==> config.mk <==
export PLATFORM = ihp-sg13g2
export DESIGN_NAME = id_bypass_unit
export DESIGN_NICKNAME = d
export VERILOG_FILES = /design/src/rtl/id_bypass_unit.sv
export SDC_FILE = /design/constraint.sdc
export NUM_CORES = 1
export LEC_CHECK = 0
export BUFFER_PORTS_ARGS = -buffer_cell sg13g2_buf_4
export CAP_MARGIN = 40
export CELL_PAD_IN_SITES_DETAIL_PLACEMENT = 1
export CELL_PAD_IN_SITES_GLOBAL_PLACEMENT = 2
export CORE_ASPECT_RATIO = 0.5
export CORE_MARGIN = 30
export CORE_UTILIZATION = 33
export DETAILED_ROUTE_END_ITERATION = 10
export MAX_ROUTING_LAYER = Metal4
export PLACE_DENSITY_LB_ADDON = 0.08
export SETUP_SLACK_MARGIN = 0.15
export SLEW_MARGIN = 30
export SYNTH_ARGS = -nofsm -noshare
export SYNTH_HDL_FRONTEND = slang
export SYNTH_SLANG_ARGS = --single-unit
export TNS_END_PERCENT = 30
==> constraint.sdc <==
create_clock -name clk -period 1.89 [get_ports clk]
set_input_delay 0.378 -clock clk [delete_from_list [all_inputs] [get_ports clk]]
set_output_delay 0.378 -clock clk [all_outputs]
set_load 0.01 [all_outputs]
==> src/rtl/id_bypass_unit.sv <==
// Decode-stage operand bypass: scoreboard of in-flight writes, youngest-match forwarding and stall request.
// Optional macro ID_BYPASS_STATS_EN adds a saturating stall-cycle counter (stall_cnt_o).
module id_bypass_unit #(
  parameter int NUM_RD = 2,
  parameter int DEPTH  = 3,
  parameter int DATA_W = 32,
  parameter int ADDR_W = 5
) (
  input  logic                     clk,
  input  logic                     rst,
  input  logic                     hold_i,
  input  logic                     flush_i,
  input  logic                     id_issue_i,
  input  logic                     id_wreg_i,
  input  logic [ADDR_W-1:0]        id_wd_i,
  input  logic [DEPTH-1:0]         stg_rdy_i,
  input  logic [DEPTH*DATA_W-1:0]  stg_wdata_i,
  input  logic [NUM_RD-1:0]        rd_en_i,
  input  logic [NUM_RD*ADDR_W-1:0] rd_addr_i,
  input  logic [NUM_RD*DATA_W-1:0] rd_regfile_i,
  output logic [NUM_RD*DATA_W-1:0] rd_data_o,
  output logic                     stallreq_o
`ifdef ID_BYPASS_STATS_EN
  ,
  output logic [31:0]              stall_cnt_o
`endif
);

  logic              valid_q [DEPTH];
  logic              ready_q [DEPTH];
  logic [ADDR_W-1:0] wd_q    [DEPTH];
  logic [DATA_W-1:0] data_q  [DEPTH];

  logic              ready_eff [DEPTH];
  logic [DATA_W-1:0] data_eff  [DEPTH];
  logic [NUM_RD-1:0] port_stall;

  always_comb begin
    for (int k = 0; k < DEPTH; k++) begin
      ready_eff[k] = ready_q[k] | stg_rdy_i[k];
      data_eff[k]  = ready_q[k] ? data_q[k] : stg_wdata_i[k*DATA_W +: DATA_W];
    end
  end

  // Control state: valid/ready, the only fields under reset
  always_ff @(posedge clk or negedge rst) begin
    if (!rst) begin
      for (int k = 0; k < DEPTH; k++) begin
        valid_q[k] <= 1'b0;
        ready_q[k] <= 1'b0;
      end
    end else if (flush_i) begin
      for (int k = 0; k < DEPTH; k++) begin
        valid_q[k] <= 1'b0;
        ready_q[k] <= 1'b0;
      end
    end else if (hold_i) begin
      for (int k = 0; k < DEPTH; k++)
        ready_q[k] <= ready_eff[k];
    end else begin
      valid_q[0] <= id_issue_i & id_wreg_i & (id_wd_i != '0);
      ready_q[0] <= 1'b0;
      for (int k = 1; k < DEPTH; k++) begin
        valid_q[k] <= valid_q[k-1];
        ready_q[k] <= ready_eff[k-1];
      end
    end
  end

  // Payload: address and data follow the same shift/hold pattern, no reset needed
  always_ff @(posedge clk) begin
    if (!flush_i) begin
      if (hold_i) begin
        for (int k = 0; k < DEPTH; k++)
          data_q[k] <= data_eff[k];
      end else begin
        wd_q[0]   <= id_wd_i;
        data_q[0] <= '0;
        for (int k = 1; k < DEPTH; k++) begin
          wd_q[k]   <= wd_q[k-1];
          data_q[k] <= data_eff[k-1];
        end
      end
    end
  end

  // Lookup: scan oldest to youngest so the youngest match overrides
  always_comb begin
    logic              hit;
    logic              rdy;
    logic [DATA_W-1:0] fwd;
    logic [ADDR_W-1:0] addr;
    rd_data_o  = rd_regfile_i;
    port_stall = '0;
    for (int p = 0; p < NUM_RD; p++) begin
      hit  = 1'b0;
      rdy  = 1'b0;
      fwd  = rd_regfile_i[p*DATA_W +: DATA_W];
      addr = rd_addr_i[p*ADDR_W +: ADDR_W];
      for (int k = DEPTH-1; k >= 0; k--) begin
        if (rd_en_i[p] && (addr != '0) && valid_q[k] && (wd_q[k] == addr)) begin
          hit = 1'b1;
          rdy = ready_eff[k];
          fwd = data_eff[k];
        end
      end
      if (hit && rdy)
        rd_data_o[p*DATA_W +: DATA_W] = fwd;
      port_stall[p] = hit & ~rdy;
    end
  end

  assign stallreq_o = |port_stall;

`ifdef ID_BYPASS_STATS_EN
  always_ff @(posedge clk or negedge rst) begin
    if (!rst)
      stall_cnt_o <= '0;
    else if (stallreq_o && !hold_i && (stall_cnt_o != 32'hFFFF_FFFF))
      stall_cnt_o <= stall_cnt_o + 32'd1;
  end
`endif

endmodule
==> ihp-sg13g2_excerpts/config.mk <==
# From ihp-sg13g2/config.mk (excerpt)
# The design's config.mk overrides what is set with ?=.
export DONT_USE_CELLS += \
sg13g2_lgcp_1 \
sg13g2_sighold \
sg13g2_slgcp_1 \
sg13g2_dfrbp_2
export CORE_MARGIN ?= 17.5
export PLACE_DENSITY ?= 0.65
export MIN_ROUTING_LAYER    ?= Metal2
export MAX_ROUTING_LAYER    ?= Metal5
==> ihp-sg13g2_excerpts/tech.lef <==
# From ihp-sg13g2/lef/sg13g2_tech.lef (excerpt)
LAYER Metal1
  TYPE ROUTING ;
  DIRECTION HORIZONTAL ;
  PITCH 0.42 ;
  WIDTH 0.16 ;
END Metal1
LAYER Metal2
  TYPE ROUTING ;
  DIRECTION VERTICAL ;
  PITCH 0.48 ;
  WIDTH 0.20 ;
END Metal2
LAYER Metal3
  TYPE ROUTING ;
  DIRECTION HORIZONTAL ;
  PITCH 0.42 ;
  WIDTH 0.20 ;
END Metal3
LAYER Metal4
  TYPE ROUTING ;
  DIRECTION VERTICAL ;
  PITCH 0.48 ;
  WIDTH 0.20 ;
END Metal4
LAYER Metal5
  TYPE ROUTING ;
  DIRECTION HORIZONTAL ;
  PITCH 0.42 ;
  WIDTH 0.20 ;
END Metal5
# From ihp-sg13g2/lef/sg13g2_stdcell.lef (excerpt)
SITE CoreSite
  CLASS CORE ;
  SIZE 0.48 BY 3.78 ;
END CoreSite
==> ihp-sg13g2_excerpts/setRC.tcl <==
# From ihp-sg13g2/setRC.tcl (excerpt)
# kohm/um and pF/um, for estimates until the routed wires are extracted.
set_layer_rc -layer Metal2 -resistance 2.53519E-03 -capacitance 1.69121E-04
set_layer_rc -layer Metal3 -resistance 1.54329E-03 -capacitance 1.82832E-04
set_layer_rc -layer Metal4 -resistance 6.31424E-04 -capacitance 1.66454E-04
set_layer_rc -layer Metal5 -resistance 6.84051E-04 -capacitance 8.57431E-05
set_wire_rc -signal -resistance 2.07259E-03 -capacitance 1.73072E-04
set_wire_rc -clock -resistance 2.48603E-03 -capacitance 1.44812E-04
==> ihp-sg13g2_excerpts/cells.lib <==
/* Parts of the Liberty data used for synthesis and timing (excerpt, values as in the source). It
   holds, for a selection of cell families, the type with the most total area after synthesis (run
   1). It also covers part of the worst setup path after synthesis (run 1). Delay tables are given
   for some arcs of that path. Of an arc's conditions, only those that set its delay on the path are
   kept. Everything else is left out. */
/* ihp-sg13g2/lib/sg13g2_stdcell_typ_1p20V_25C.lib */
library (sg13g2_stdcell_typ_1p20V_25C) {
  delay_model : table_lookup;
  capacitive_load_unit (1,pf);
  leakage_power_unit : "1pW";
  time_unit : "1ns";
  voltage_unit : "1V";
  input_threshold_pct_fall : 50;
  input_threshold_pct_rise : 50;
  nom_temperature : 25;
  nom_voltage : 1.2;
  output_threshold_pct_fall : 50;
  output_threshold_pct_rise : 50;
  slew_lower_threshold_pct_fall : 20;
  slew_lower_threshold_pct_rise : 20;
  slew_upper_threshold_pct_fall : 80;
  slew_upper_threshold_pct_rise : 80;
  operating_conditions (sg13g2_stdcell_typ_1p20V_25C) {
    process : 1;
    temperature : 25;
    voltage : 1.2;
  }
  lu_table_template (TIMING_DELAY_7x7ds1) {
    variable_1 : input_net_transition;
    variable_2 : total_output_net_capacitance;
  }
  cell (sg13g2_a221oi_1) {
    area : 14.5152;
    cell_leakage_power : 157.856;
    pin (Y) {
      direction : "output";
      function : "!((A1*A2)+(B1*B2)+C1)";
    }
    pin (A1) {
      direction : "input";
      capacitance : 0.00296655;
      rise_capacitance : 0.00294125;
      fall_capacitance : 0.00299185;
    }
    pin (A2) {
      direction : "input";
      capacitance : 0.00300247;
      rise_capacitance : 0.00305076;
      fall_capacitance : 0.00295419;
    }
    pin (B1) {
      direction : "input";
      capacitance : 0.00292453;
      rise_capacitance : 0.00291621;
      fall_capacitance : 0.00293285;
    }
    pin (B2) {
      direction : "input";
      capacitance : 0.00302059;
      rise_capacitance : 0.00308525;
      fall_capacitance : 0.00295594;
    }
    pin (C1) {
      direction : "input";
      capacitance : 0.0028559;
      rise_capacitance : 0.00293337;
      fall_capacitance : 0.00277843;
    }
  }
  cell (sg13g2_and4_1) {
    area : 14.5152;
    pin (X) {
      direction : "output";
      function : "(A*B*C*D)";
      timing () {
        related_pin : "C";
        timing_sense : positive_unate;
        timing_type : combinational;
        cell_rise (TIMING_DELAY_7x7ds1) {
          index_1 ("0.0186, 0.0966, 0.174, 0.3294, 0.6408, 1.263, 2.5074");
          index_2 ("0.001, 0.0234, 0.039, 0.0648, 0.108, 0.18, 0.3");
          values ( \
            "0.135677, 0.218892, 0.264012, 0.336482, 0.456441, 0.65585, 0.988265", \
            "0.163985, 0.247489, 0.292928, 0.36531, 0.48539, 0.684994, 1.01794", \
            "0.185561, 0.270213, 0.315775, 0.388469, 0.508559, 0.708161, 1.04128", \
            "0.219531, 0.307341, 0.353256, 0.42628, 0.546785, 0.74646, 1.07889", \
            "0.270197, 0.363509, 0.410133, 0.483019, 0.603446, 0.803371, 1.13614", \
            "0.337828, 0.445484, 0.495133, 0.56716, 0.688023, 0.887675, 1.21953", \
            "0.431613, 0.562597, 0.6174, 0.694354, 0.817206, 1.01706, 1.35046" \
          );
        }
      }
    }
    pin (A) {
      direction : "input";
      capacitance : 0.00236977;
      rise_capacitance : 0.0023564;
      fall_capacitance : 0.00238314;
    }
    pin (B) {
      direction : "input";
      capacitance : 0.00249579;
      rise_capacitance : 0.00253026;
      fall_capacitance : 0.00246131;
    }
    pin (C) {
      direction : "input";
      capacitance : 0.00249119;
      rise_capacitance : 0.00253497;
      fall_capacitance : 0.00244741;
    }
    pin (D) {
      direction : "input";
      capacitance : 0.00249915;
      rise_capacitance : 0.00255237;
      fall_capacitance : 0.00244592;
    }
  }
  cell (sg13g2_buf_1) {
    area : 7.2576;
    cell_leakage_power : 110.317;
    pin (X) {
      direction : "output";
      function : "A";
    }
    pin (A) {
      direction : "input";
      capacitance : 0.00226339;
      rise_capacitance : 0.00229273;
      fall_capacitance : 0.00223405;
    }
  }
  cell (sg13g2_buf_8) {
    area : 23.5872;
    pin (X) {
      direction : "output";
      function : "A";
      timing () {
        related_pin : "A";
        timing_sense : positive_unate;
        timing_type : combinational;
        cell_rise (TIMING_DELAY_7x7ds1) {
          index_1 ("0.0186, 0.0966, 0.174, 0.3294, 0.6408, 1.263, 2.5074");
          index_2 ("0.001, 0.1872, 0.312, 0.5184, 0.864, 1.44, 2.4");
          values ( \
            "0.0558704, 0.128711, 0.172578, 0.244419, 0.365035, 0.565099, 0.898737", \
            "0.0936785, 0.167695, 0.211413, 0.283443, 0.403843, 0.604508, 0.938082", \
            "0.118276, 0.194256, 0.23788, 0.309986, 0.430223, 0.630608, 0.964049", \
            "0.153844, 0.234287, 0.277558, 0.348997, 0.468887, 0.668695, 1.00243", \
            "0.202884, 0.292883, 0.335451, 0.406911, 0.526009, 0.725633, 1.05896", \
            "0.269509, 0.377137, 0.419155, 0.489546, 0.608051, 0.806617, 1.13888", \
            "0.359444, 0.487487, 0.536873, 0.606497, 0.725066, 0.923544, 1.25452" \
          );
        }
      }
    }
    pin (A) {
      direction : "input";
      capacitance : 0.00856578;
      rise_capacitance : 0.00870885;
      fall_capacitance : 0.00842272;
    }
  }
  cell (sg13g2_dfrbpq_1) {
    area : 48.9888;
    cell_leakage_power : 510.516;
    pin (Q) {
      direction : "output";
      function : "IQ";
    }
    pin (CLK) {
      direction : "input";
      capacitance : 0.00276968;
      rise_capacitance : 0.00296935;
      fall_capacitance : 0.00253673;
    }
    pin (D) {
      direction : "input";
      capacitance : 0.00141962;
      rise_capacitance : 0.00140953;
      fall_capacitance : 0.00142972;
    }
    pin (RESET_B) {
      direction : "input";
      capacitance : 0.00508666;
      rise_capacitance : 0.00509659;
      fall_capacitance : 0.00507838;
    }
    ff (IQ,IQN) {
      clear : "RESET_B'";
      clocked_on : "CLK";
      next_state : "D";
    }
  }
  cell (sg13g2_mux2_1) {
    area : 18.144;
    cell_leakage_power : 246.339;
    pin (X) {
      direction : "output";
      function : "(!S*A0)+(S*A1)";
      timing () {
        related_pin : "S";
        timing_sense : negative_unate;
        timing_type : combinational;
        when : "(A0 * !A1)";
        cell_fall (TIMING_DELAY_7x7ds1) {
          index_1 ("0.0186, 0.0966, 0.174, 0.3294, 0.6408, 1.263, 2.5074");
          index_2 ("0.001, 0.0234, 0.039, 0.0648, 0.108, 0.18, 0.3");
          values ( \
            "0.138607, 0.204684, 0.240811, 0.299048, 0.395457, 0.555442, 0.821987", \
            "0.171992, 0.237997, 0.274246, 0.332492, 0.428918, 0.58914, 0.855724", \
            "0.193266, 0.259153, 0.295551, 0.353757, 0.450214, 0.610351, 0.876965", \
            "0.223782, 0.289763, 0.326061, 0.384371, 0.480781, 0.640974, 0.90745", \
            "0.268417, 0.334422, 0.370815, 0.429111, 0.525507, 0.685743, 0.952196", \
            "0.330238, 0.396961, 0.433315, 0.491585, 0.588106, 0.748273, 1.01484", \
            "0.412935, 0.481315, 0.517845, 0.576458, 0.672935, 0.833431, 1.0999" \
          );
        }
      }
    }
    pin (A0) {
      direction : "input";
      capacitance : 0.00278055;
      rise_capacitance : 0.00282301;
      fall_capacitance : 0.00273808;
    }
    pin (A1) {
      direction : "input";
      capacitance : 0.00288461;
      rise_capacitance : 0.0029269;
      fall_capacitance : 0.00284232;
    }
    pin (S) {
      direction : "input";
      capacitance : 0.00505031;
      rise_capacitance : 0.00509659;
      fall_capacitance : 0.00500403;
    }
  }
  cell (sg13g2_o21ai_1) {
    area : 9.072;
    cell_leakage_power : 126.64;
    pin (Y) {
      direction : "output";
      function : "!((A1+A2)*B1)";
    }
    pin (A1) {
      direction : "input";
      capacitance : 0.00337155;
      rise_capacitance : 0.00346418;
      fall_capacitance : 0.00327892;
    }
    pin (A2) {
      direction : "input";
      capacitance : 0.0033406;
      rise_capacitance : 0.00352754;
      fall_capacitance : 0.00315366;
    }
    pin (B1) {
      direction : "input";
      capacitance : 0.00320963;
      rise_capacitance : 0.00329962;
      fall_capacitance : 0.00311964;
    }
  }
}
; ---- After elaboration in Yosys (flattened, before gate mapping)
; Memories as Yosys holds them, arrays and structs flattened.
; Index checks and enable logic that the tools add are counted.
[word_totals]
reg_bits = 6
latchBits = 0
mem_bits_rw = 111
romBits = 0
inputBits = 186
out_inout_bits = 65
wordCells = 83
memories = 2
[op_classes]
addsub = 0
n_mul = 0
div = 0
order_cmp = 0
n_eq_ne = 7
n_shift = 0
mux = 36
bitwise = 12
reduce_logical = 20
[memory_table]
columns = name, words, width, rd, rd_ports_with_merged_regs, write_ports, line
row1 = data_q, 3, 32, 3, 0, 3, 32  ; logic [DATA_W-1:0] data_q [DEPTH];
row2 = wd_q, 3, 5, 3, 0, 3, 31  ; logic [ADDR_W-1:0] wd_q [DEPTH];
[ops]
columns = op, n
row1 = 32-bit 2-to-1 mux, 14
row2 = 5-bit equality test, 6
row3 = 1-bit 2-to-1 mux, 18
row4 = 1-bit logical AND, 16
row5 = 5-bit nonzero test, 3
row6 = 3-bit 2-to-1 mux, 4
row7 = 1-bit bitwise OR, 6
row8 = 1-bit AND, 4
row9 = 2-bit by 1-bit inequality test with 1-bit output (second input constant), 1
row10 = 1-bit inverter, 2
row11 = 2-bit OR reduction, 1

; ---- Logic depth before layout (Yosys ltp)
; Gate-level depths: netlist (run 1).
[depth]
ltp_word = 10
ltp_mapped = 9
depth_no_buf = 6

; ---- Least setup slack after synthesis (run 1)
; Ideal clock, no wire load.
[synth_path]
kind = input -> output
start = in rd_addr_i[0]
end = out rd_data_o[0]
arrival_ns = 1.485
required_time_ns = 1.512
slack_ns = 0.027
path_stages = 8
n_path_buf = 2
path_cell_list = xor2_1 -> nor4_2 -> and4_1 -> buf_8 -> a221oi_1 -> nor2_2 -> buf_8 -> mux2_1
[synth_via]
elab_chain_cells = 9
elab_cells_between_ends = 22
[synth_lines]
columns = item, line
row1 = "start, declared", 19  ; input logic [NUM_RD*ADDR_W-1:0] rd_addr_i,
row2 = 5-bit nonzero test, 101  ; if (rd_en_i[p] && (addr != '0) && valid_q[k] && (wd_q[k] == addr)) begin
row3 = 1-bit logical AND (3 in a row), 101
row4 = 1-bit 2-to-1 mux (3 in a row), 101
row5 = 1-bit logical AND, 107  ; if (hit && rdy)
row6 = 32-bit 2-to-1 mux (*), 107
row7 = "end, declared", 21  ; output logic [NUM_RD*DATA_W-1:0] rd_data_o,
; Every way passes the cells marked *; elsewhere a longest branch is shown, timed or not.

; ---- The excerpt's cells in the synthesized netlist (run 1)
[synth_cell_usage]
columns = lib_cell, n, area_um2
row1 = dfrbpq_1, 117, 5731.7
row2 = mux2_1, 301, 5461.3
row3 = o21ai_1, 69, 626.0
row4 = buf_1, 73, 529.8
row5 = a221oi_1, 33, 479.0
row6 = buf_8, 9, 212.3
row7 = and4_1, 5, 72.6
row8 = other types (24), 320, 3074.2
row9 = total, 927, 16186.8

; ---- Cell delays on the worst setup path before layout (run 1)
; Ideal clock, no wire load.
[synth_path_start]
kind = input -> output
input_arrival_ns = 0.3780
[synth_arcs]
columns = lib_cell, pins, edges, input_slew_ns, fanout, load_pF, arc_delay_ns
row1 = xor2_1, A to X, fall to fall, 0.0000, 1, 0.0058, 0.0940
row2 = nor4_2, A to Y, fall to rise, 0.0620, 2, 0.0057, 0.1534
row3 = and4_1, C to X, rise to rise, 0.1129, 1, 0.0087, 0.1974
row4 = buf_8, A to X, rise to rise, 0.0611, 6, 0.0157, 0.0823
row5 = a221oi_1, A1 to Y, rise to fall, 0.0234, 2, 0.0091, 0.0900
row6 = nor2_2, A to Y, fall to rise, 0.1011, 5, 0.0363, 0.1766
row7 = buf_8, A to X, rise to rise, 0.1676, 10, 0.0510, 0.1366
row8 = mux2_1, S to X, rise to fall, 0.0446, 1, 0.0100, 0.1763
[synth_capture]
arrival_ns = 1.4845
required_time_ns = 1.5120
slack_ns = 0.0275

==> results of run 1 <==
==> metrics by stage <==
| stage | hold WS [ns] | util (%) | setup TNS (ns) | instance area [µm²] |
|---|---|---|---|---|
| global placement | 0.283 | 45.2 | -20.08 | 21900 |
| CTS | 0.235 | 51.0 | -22.73 | 24700 |
| finish | 0.281 | 51.4 | -20.52 | 24900 |
| detailed placement | 0.305 | 45.2 | -22.48 | 21900 |
| global route | 0.235 | 51.4 | -29.56 | 24900 |
| floorplan | 0.262 | - | 0 | 17000 |
==> Yosys cell counts (7+ instances only) <==
| master | instances |
|---|---|
| sg13g2_xnor2_1 | 8 |
| sg13g2_a21oi_1 | 38 |
| sg13g2_dfrbpq_1 | 117 |
| sg13g2_nor2_1 | 42 |
| sg13g2_nand2_1 | 37 |
| sg13g2_nor3_1 | 32 |
| sg13g2_a21o_1 | 33 |
| sg13g2_buf_8 | 9 |
| sg13g2_a221oi_1 | 33 |
| sg13g2_mux2_1 | 301 |
| sg13g2_buf_2 | 7 |
| sg13g2_buf_1 | 73 |
| sg13g2_o21ai_1 | 69 |
| sg13g2_inv_1 | 38 |
| sg13g2_xor2_1 | 22 |
| sg13g2_a22oi_1 | 33 |
==> layout make-up <==
type | count | area share (%)
Tie cell | 111 | 3.23
Sequential cell | 117 | 23.1
Multi-Input combinational cell | 680 | 37.9
Inverter | 38 | 0.830
Clock buffer | 49 | 8.92
Clock inverter | 11 | 0.240
Timing Repair Buffer | 469 | 25.8
==> flip-flops by register name, indices dropped and copies added, names as in the netlist <==
| signal | cells |
|---|---|
| valid_q | 3 |
| data_q | 96 |
| ready_q | 3 |
| wd_q | 15 |
==> worst max-delay path: stages, from the launching register on <==
cell,delay [ns]
sg13g2_dfrbpq_1,0.19
sg13g2_buf_2,0.09
sg13g2_xor2_1,0.10
sg13g2_nor4_2,0.18
sg13g2_buf_1,0.11
sg13g2_buf_1,0.07
sg13g2_buf_1,0.07
sg13g2_buf_1,0.06
sg13g2_buf_2,0.07
sg13g2_buf_2,0.07
sg13g2_buf_2,0.06
sg13g2_buf_1,0.06
sg13g2_buf_1,0.06
sg13g2_nand4_1,0.13
sg13g2_nand3b_1,0.07
sg13g2_o21ai_1,0.06
sg13g2_o21ai_1,0.06
sg13g2_buf_4,0.12
==> how the worst max path moves through the flow <==
stage | cells after the start | slack [ns] | endpoint | start
floorplan | 8 | 0.05 | rd_data_o[0] | rd_addr_i[0]
finish | 17 | -0.41 | stallreq_o | wd_q[0][12]
detailed placement | 11 | -0.43 | rd_data_o[37] | rd_addr_i[5]
global placement | 11 | -0.37 | rd_data_o[34] | rd_addr_i[5]
CTS | 10 | -0.42 | rd_data_o[9] | wd_q[0][14]
global route | 17 | -0.55 | stallreq_o | wd_q[0][14]
==> per-layer routing <==
metal,track usage [%],up-vias
Metal1,-,4452
Metal2,21.9,3884
Metal3,12.6,135
Metal4,0.0978,0
Metal5,-,-
==> power by group <==
group          switching [mW]  total (mW)  internal, mW
combinational           0.681        1.63         0.952
sequential              0.156        3.98          3.82
clock                    1.26        5.02          3.76
==> logic make-up after synthesis <==
family | Yosys count | synth area share [%]
flops | 117 | 35.4
compound gates | 208 | 13.9
simple gates | 141 | 7.75
mux | 301 | 33.7
buf+inv | 129 | 6.43
xor+xnor | 30 | 2.69
other cells | 1 | 0.0448
==> placed cells by master, fill, tap and decap left out <==
cell type and n:
sg13g2_buf_16 60, sg13g2_xnor2_1 8, sg13g2_inv_1 49, sg13g2_nor3_1 31
sg13g2_a21oi_2 2, sg13g2_nand3b_1 1, sg13g2_dfrbpq_2 6, sg13g2_a22oi_1 33
sg13g2_nand2b_1 4, sg13g2_nor4_2 7, sg13g2_o21ai_1 69, sg13g2_mux2_1 300
sg13g2_mux2_2 1, sg13g2_dfrbpq_1 111, sg13g2_xor2_1 22, sg13g2_nor2b_1 1
sg13g2_a221oi_1 33, sg13g2_nand2_1 37, sg13g2_nand3_1 1, sg13g2_buf_4 253
sg13g2_nor4_1 1, sg13g2_and3_1 1, sg13g2_buf_2 52, sg13g2_and4_2 4
sg13g2_buf_1 112, sg13g2_tiehi 111, sg13g2_a21oi_1 38, sg13g2_and4_1 1
sg13g2_or3_1 1, sg13g2_buf_8 41, sg13g2_a21o_1 33, sg13g2_nand4_1 5
sg13g2_nor2_1 42, sg13g2_nor2_2 1, sg13g2_nor3_2 1, sg13g2_and2_1 2
==> timing repair <==
item / CTS / global route
setup buffers: 17 / 6
setup endpoints to repair: 65 / 65
pin swaps: 17 / 7
gates resized for setup: 56 / 13
==> results.yml, run 1 <==
critical_path:
  endpoint_kind_of_the_worst_setup_timing_path: "output port"
  cp_data_required_time_ns: 1.51
  crit-reg2reg-capture: "data_q[0][66]"
  timing_worst_setup_path_type: "register to output port"
  startpoint_type: "register"
  cp_data_arrival_time_ns: 1.92
  ff2ff_setup_slack_ns: 0.70
  rr_worst_depth: 6
  rr_startpoint: "ready_q[0]"
  critical_path.max_fanout: 2
synth:
  yosys.area.top_type_share_pct: 35.4
  synthesis.area_per_instance_um2: 17.5
  synth_sequential_area_ratio_pct: 35.4
  synth.cell_area_mm2: 0.0162
  netlist_top_cells_area: "sg13g2_dfrbpq_1, sg13g2_mux2_1, sg13g2_o21ai_1"
  yosysWarnings: 2
  synth-seq-cells: 117
  synth_top_cell_by_area: "sg13g2_dfrbpq_1"
  synthCells: 927
  ys.flop_type: "sg13g2_dfrbpq_1"
  yosysUniqueCellTypes: 31
sta:
  slew_headroom_pct: 81.4
  final_min_period_over_clock_period_pct: 121
  timing.final.ws_setup_ns: -0.406
  worst-slew-pin-transition_ns: 0.465
  final-max-slew-violation-count: 0
  period_needed_ns: 2.30
  finalClockSkew_ns: 0.00712
  finalHoldViolCount: 0
  count_of_endpoints_failing_setup_in_the_final_report: 65
  timing.fmax_mhz: 436
  fanout_violations: 1
  grt_setup_unrepaired: "true"
power:
  power_mw: 10.6
  power_density_mw_per_mm2: 427
  vdd_ir_drop_max_v: 0.0115
  leakage_nw: 1590
final_layout:
  fill_cells: 3126
  nets: 1652
  share_of_layout_cells_above_drive_strength_1_pct: 29.0
  antenna_cells_inserted: 0
  syn2layout_area_growth_pct: 53.9
  register_area_mm2: 0.00574
  stdcell_count: 1475
  multi_input_area_mm2: 0.00945
cts:
  cts.sink_count: 117
  holdBufCountCts: 0
  ctsHtreeMaxLevel: 5
  cts_tree: "built"
  clk_path_buf_depth: 3
  number_of_buffers_added_by_the_clock_tree_synthesis_step: 49
  cts.clk_slew.worst_paths_ns: 0.02
  clock-root-buffer: "sg13g2_buf_16"
  clock_latency_at_the_later_pin_of_the_worst_skew_pair_ns: 0.29
drt:
  route.final.wire_length_um: 53100
  detailroute.wirelength.metal4_um: 989
  drc: 0
  routedLengthmetal2_um: 31100
  initialDrtViolationCount: 316
  highest-signal-layer: "Metal4"
  wire_per_inst_um: 36.0
  vias: 8471
  drt_first_pass_iters: 4
  detail-route-antenna-nets: 0
  routed_via_density: 5.74
  dr_wl_metal3_um: 21000
global_route:
  vias_in_the_first_global_route: 9471
  grt_max_degree: 17
  grt_overflow_total: 0
  grt.total_usage_pct: 11.6
  antenna_violations_before_repair: 0
  grt_pass1_wl_um: 77200
floorplanning:
  core_area_mm2: 0.0485
  die_height_um: 217
  ios: 251
  floorplan.die_area_mm2: 0.0808
  num_rows: 41
  initial_core_util_pct: 33.4
  nWellTaps: 0
  dieWidth_um: 373
placement:
  finalWeightedCongestion: 0.606
  hpwlAfterDp_um: 44100
  placed_cells: 1392
  pre_cts_slack_ns: -0.427
  portBuffers: 250
worst_hold_path:
  hp-class: "input pin to register"
  hold_end: "wd_q[0][2]"
  worst_min_delay_path_startpoint: "id_wd_i[2]"
  hold-path-cell-count: 2
status:
  violated_checks: "fanout limit, setup timing"
  run_status: "complete, but fails checks"
run:
  maxCapViolCount: 0
Power figures use the tool's default switching activity.
==> inputs of run 2 (changes only) <==
==> constraint.sdc (replaced) <==
create_clock -name clk -period 1.95 [get_ports clk]
set_input_delay 0.39 -clock clk [delete_from_list [all_inputs] [get_ports clk]]
set_output_delay 0.39 -clock clk [all_outputs]
set_load 0.01 [all_outputs]
==> results.yml, run 2 (same netlist as run 1, synthesis figures left out) <==
status:
  run_status: "complete, but fails checks"
  violated_checks: "fanout limit, setup timing"
worst_hold_path:
  hp-class: "register to register"
  hold-path-cell-count: 2
  worst_min_delay_path_startpoint: "data_q[0][93]"
  hold_end: "data_q[0][93]"
cts:
  cts.clk_slew.worst_paths_ns: 0.02
  ctsHtreeMaxLevel: 5
  number_of_buffers_added_by_the_clock_tree_synthesis_step: 49
  clock_latency_at_the_later_pin_of_the_worst_skew_pair_ns: 0.30
  cts_tree: "built"
  cts.sink_count: 117
  clk_path_buf_depth: 3
  holdBufCountCts: 0
  clock-root-buffer: "sg13g2_buf_16"
floorplanning:
  nWellTaps: 0
  floorplan.die_area_mm2: 0.0808
  num_rows: 41
  dieWidth_um: 373
  initial_core_util_pct: 33.4
  core_area_mm2: 0.0485
  die_height_um: 217
  ios: 251
global_route:
  vias_in_the_first_global_route: 9527
  grt_pass1_wl_um: 77600
  antenna_violations_before_repair: 0
  grt.total_usage_pct: 11.7
  grt_overflow_total: 0
  grt_max_degree: 17
placement:
  detailed_place.area_mm2: 0.0218
  portBuffers: 250
  hpwlAfterDp_um: 44000
  pre_cts_slack_ns: -0.362
  finalWeightedCongestion: 0.613
run:
  maxCapViolCount: 0
final_layout:
  largest_registers: "data_q: 96 flops, wd_q: 15 flops"
  nets: 1646
  number_of_flip_flops_in_the_largest_register: 96
  share_of_layout_cells_above_drive_strength_1_pct: 29.5
  syn2layout_area_growth_pct: 52.3
  final_common_cell: "sg13g2_mux2_1"
  largest_register_by_flop_count: "data_q"
  most-common-layout-cells: "sg13g2_mux2_1, sg13g2_buf_4, sg13g2_tiehi"
  antenna_cells_inserted: 0
  design_area_mm2: 0.0247
sta:
  timing.final.ws_setup_ns: -0.282
  final_min_period_over_clock_period_pct: 114
  fanout_violations: 1
  slew_headroom_pct: 85.4
  finalHoldViolCount: 0
  count_of_endpoints_failing_setup_in_the_final_report: 65
  period_needed_ns: 2.23
  grt_setup_unrepaired: "true"
  timing.fmax_mhz: 448
  worst-slew-pin-transition_ns: 0.367
  finalClockSkew_ns: 0.00831
  final-max-slew-violation-count: 0
  holdWs_ns: 0.283
critical_path:
  crit-reg2reg-capture: "data_q[0][61]"
  critical_path.max_fanout: 3
  cp_data_arrival_time_ns: 1.84
  timing_worst_setup_path_type: "input pin to output port"
  startpoint_type: "input pin"
  rr_startpoint: "ready_q[2]"
  endpoint_kind_of_the_worst_setup_timing_path: "output port"
  rr_worst_depth: 5
  cp_data_required_time_ns: 1.56
  ff2ff_setup_slack_ns: 0.75
drt:
  detail-route-antenna-nets: 0
  detailroute.wirelength.metal4_um: 974
  dr_wl_metal3_um: 21200
  wire_per_inst_um: 36.2
  routedLengthmetal2_um: 31000
  route.final.wire_length_um: 53200
  routed_via_density: 5.84
  initialDrtViolationCount: 342
  vias: 8572
  drt_first_pass_iters: 7
  drc: 0
power:
  leakage_nw: 1590
  power_mw: 10.3
  vdd_ir_drop_max_v: 0.0107
  power_density_mw_per_mm2: 417
==> run 2: cell count changes in the layout (fill, tap and decap cells not counted), moves of 3 or more <==
cell and change:
sg13g2_buf_16 -5, sg13g2_buf_8 -8, sg13g2_dfrbpq_1 -3, sg13g2_dfrbpq_2 +3, sg13g2_buf_4 +13, sg13g2_buf_1 -4
==> run 2: metrics by stage <==
step | utilization [%] | instances | TNS, ns
floorplan | - | 1037 | 0
global placement | 44.9 | 1391 | -15.46
detailed placement | 44.9 | 1391 | -18.05
CTS | 50.5 | 1466 | -15.12
global route | 50.8 | 1469 | -22.33
finish | 50.8 | 1469 | -14.28
==> run 2: report_power, final <==
group | switching (mW) | internal [mW]
Sequential | 0.149 | 3.70
Clock | 1.25 | 3.65
Combinational | 0.652 | 0.886
Total | 2.05 | 8.24
==> run 2: critical path, cell delays in order <==
cell and delay [ns]:
sg13g2_buf_4 0.06, sg13g2_buf_2 0.08, sg13g2_xor2_1 0.11, sg13g2_nor4_2 0.18
sg13g2_and4_2 0.25, sg13g2_buf_2 0.10, sg13g2_a22oi_1 0.11, sg13g2_buf_2 0.13
sg13g2_buf_8 0.09, sg13g2_buf_1 0.07, sg13g2_mux2_1 0.14, sg13g2_buf_4 0.10
==> run 2: final cells by class <==
class,instances,area [µm²]
Clock buffer,49,2220
Clock inverter,11,59.9
Timing Repair Buffer,463,6150
Tie cell,111,806
Multi-Input combinational cell,680,9460
Sequential cell,117,5750
Inverter,38,207
Fill cell,3157,23900
==> run 2: worst max path at each step <==
stage | startpoint | to | slack, ns | cells past startpoint
6_report | rd_addr_i[8] | rd_data_o[52] | -0.28 | 12
5_1_grt | wd_q[0][8] | rd_data_o[52] | -0.41 | 10
4_1_cts | wd_q[0][12] | rd_data_o[37] | -0.27 | 10
3_5_place_dp | rd_addr_i[8] | rd_data_o[37] | -0.36 | 10
3_3_place_gp | rd_addr_i[8] | rd_data_o[36] | -0.34 | 11
2_1_floorplan | rd_addr_i[0] | rd_data_o[0] | 0.09 | 8
==> run 2: what timing repair did <==
action | CTS | global route
setup endpoints to repair | 65 | 65
setup buffers | 15 | 3
pin swaps | 21 | 11
resized for setup | 56 | 18
==> run 2: metal layers <==
metal	global-route usage, %	share of wire (%)	vias to the layer above
Metal3	12.7	40	138
Metal2	22.1	58	3982
Metal1	-	-	4452
Metal5	-	0	-
Metal4	0.0618	1.8	0
==> inputs of run 3 (changes only) <==
--- a/config.mk
+++ b/config.mk
@@ -11,7 +11,7 @@
 export CELL_PAD_IN_SITES_GLOBAL_PLACEMENT = 2
 export CORE_ASPECT_RATIO = 0.5
 export CORE_MARGIN = 30
-export CORE_UTILIZATION = 33
+export CORE_UTILIZATION = 39
 export DETAILED_ROUTE_END_ITERATION = 10
 export MAX_ROUTING_LAYER = Metal4
 export PLACE_DENSITY_LB_ADDON = 0.08
==> constraint.sdc (replaced) <==
create_clock -name clk -period 2.75 [get_ports clk]
set_input_delay 0.55 -clock clk [delete_from_list [all_inputs] [get_ports clk]]
set_output_delay 0.55 -clock clk [all_outputs]
set_load 0.01 [all_outputs]
==> results.yml, run 3 (same netlist as run 1, synthesis figures left out) <==
sta:
  timing.fmax_mhz: 392
  finalClockSkew_ns: 0.00533
  final_min_period_over_clock_period_pct: 92.8
  finalHoldViolCount: 0
  grt_setup_unrepaired: "true"
  period_needed_ns: 2.55
  slew_headroom_pct: 86.2
  timing.setup.tns_ns: 0
  count_of_endpoints_failing_setup_in_the_final_report: 0
  worst-slew-pin-transition_ns: 0.345
  fanout_violations: 1
  final-max-slew-violation-count: 0
floorplanning:
  nWellTaps: 0
  core_area_mm2: 0.0413
  initial_core_util_pct: 39.2
  dieWidth_um: 348
  floorplan.die_area_mm2: 0.0710
  die_height_um: 204
  num_rows: 38
  ios: 251
final_layout:
  multi_input_area_mm2: 0.00944
  register_area_mm2: 0.00573
  largest_registers: "data_q: 96 flops, wd_q: 15 flops"
  number_of_flip_flops_in_the_largest_register: 96
  largest_register_by_flop_count: "data_q"
  antenna_cells_inserted: 0
  nets: 1580
  syn2layout_area_growth_pct: 44.3
  share_of_layout_cells_above_drive_strength_1_pct: 25.9
  finalCoreUtilization_pct: 56.5
  design_area_mm2: 0.0234
  fill_cells: 2616
  final_common_cell: "sg13g2_mux2_1"
  most-common-layout-cells: "sg13g2_mux2_1, sg13g2_buf_4, sg13g2_dfrbpq_1"
cts:
  ctsHtreeMaxLevel: 5
  cts.sink_count: 117
  clk_path_buf_depth: 3
  clock_latency_at_the_later_pin_of_the_worst_skew_pair_ns: 0.29
  number_of_buffers_added_by_the_clock_tree_synthesis_step: 49
  holdBufCountCts: 0
  clock-root-buffer: "sg13g2_buf_16"
  cts_tree: "built"
  cts.clk_slew.worst_paths_ns: 0.02
status:
  violated_checks: "fanout limit"
  run_status: "complete, but fails checks"
critical_path:
  startpoint_type: "input pin"
  critical_path.max_fanout: 8
  timing_worst_setup_path_type: "input pin to output port"
  cp_data_arrival_time_ns: 2.00
  cp_data_required_time_ns: 2.20
  endpoint_kind_of_the_worst_setup_timing_path: "output port"
global_route:
  vias_in_the_first_global_route: 9357
  antenna_violations_before_repair: 0
  grt_pass1_wl_um: 75500
  grt_max_degree: 17
  grt_overflow_total: 0
  grt.total_usage_pct: 12.9
worst_hold_path:
  hp-class: "register to register"
power:
  leakage_nw: 1200
  vdd_ir_drop_max_v: 0.00438
  power_density_mw_per_mm2: 309
drt:
  wire_per_inst_um: 36.7
  drt_first_pass_iters: 4
  detail-route-antenna-nets: 0
  routed_via_density: 6.05
  initialDrtViolationCount: 372
  drc: 0
  vias: 8484
  route.final.wire_length_um: 51500
placement:
  portBuffers: 250
  finalWeightedCongestion: 0.685
  detailed_place.area_mm2: 0.0209
  hpwlAfterDp_um: 42500
run:
  maxCapViolCount: 0
==> run 3: cell types whose count changed in the layout (fill, tap and decap cells not counted), moves of 2 or more <==
cell,change
sg13g2_dfrbpq_1,+9
sg13g2_dfrbpq_2,-9
sg13g2_buf_2,-13
sg13g2_a21oi_2,-2
sg13g2_buf_8,-29
sg13g2_buf_4,-8
sg13g2_buf_16,-6
sg13g2_buf_1,-10
sg13g2_a21oi_1,+2
==> run 3: critical path, cell delays in order <==
cell,delay [ns]
sg13g2_buf_4,0.08
sg13g2_xor2_1,0.11
sg13g2_nor4_2,0.20
sg13g2_and4_2,0.25
sg13g2_a221oi_1,0.13
sg13g2_nor2_2,0.14
sg13g2_buf_8,0.14
sg13g2_buf_4,0.14
sg13g2_mux2_1,0.18
sg13g2_buf_4,0.08
==> run 3: routing by layer <==
metal	wire length, µm	track usage [%]
Metal5	0	-
Metal4	950	0.0897
Metal3	21400	14.3
Metal2	29200	23.9
==> run 3: what timing repair did <==
item                       CTS  global route
gates cloned                 0             0
setup endpoints to repair   29            57
pin swaps                    1             8
gates resized for setup      6            30
setup buffers                2             4
==> run 3: stage by stage <==
stage / setup slack, ns / total power [mW] / instances / hold slack [ns]
after floorplan: 0.543 / 3.32 / 1037 / 0.262
after detailed placement: 0.0973 / 3.74 / 1337 / 0.311
final: 0.198 / 7.22 / 1403 / 0.315
after CTS: 0.139 / 7.23 / 1399 / 0.317
after global routing: 0.102 / 7.43 / 1403 / 0.328
after global placement: 0.136 / 3.70 / 1337 / 0.287
==> run 3: cell type report <==
| class | instances | area share [%] |
|---|---|---|
| repair buffers | 397 | 20.9 |
| flip-flops and latches | 117 | 24.5 |
| inverters | 38 | 0.886 |
| clock buffers | 49 | 9.52 |
| clock inverters | 11 | 0.256 |
| multi-input cells | 680 | 40.4 |
| tie cells | 111 | 3.45 |
==> run 3: path summary, 6_finish.rpt <==
check | start | to | slack, ns | depth (start not counted)
max | rd_addr_i[4] | rd_data_o[16] | 0.20 | 10
min | data_q[0][23] | data_q[0][23] | 0.31 | 2
max reg2reg | ready_q[1] | data_q[0][45] | 1.28 | 5
min reg2reg | data_q[0][23] | data_q[0][23] | 0.31 | 2
max in group asynchronous | rst | ready_q[2] | 2.26 | 1
min in group asynchronous | rst | ready_q[0] | 0.47 | 1
==> run 3: where the power goes <==
group	total (mW)	switching [mW]	internal [mW]
clock network	3.47	0.883	2.59
logic	1.00	0.436	0.566
registers	2.75	0.126	2.62
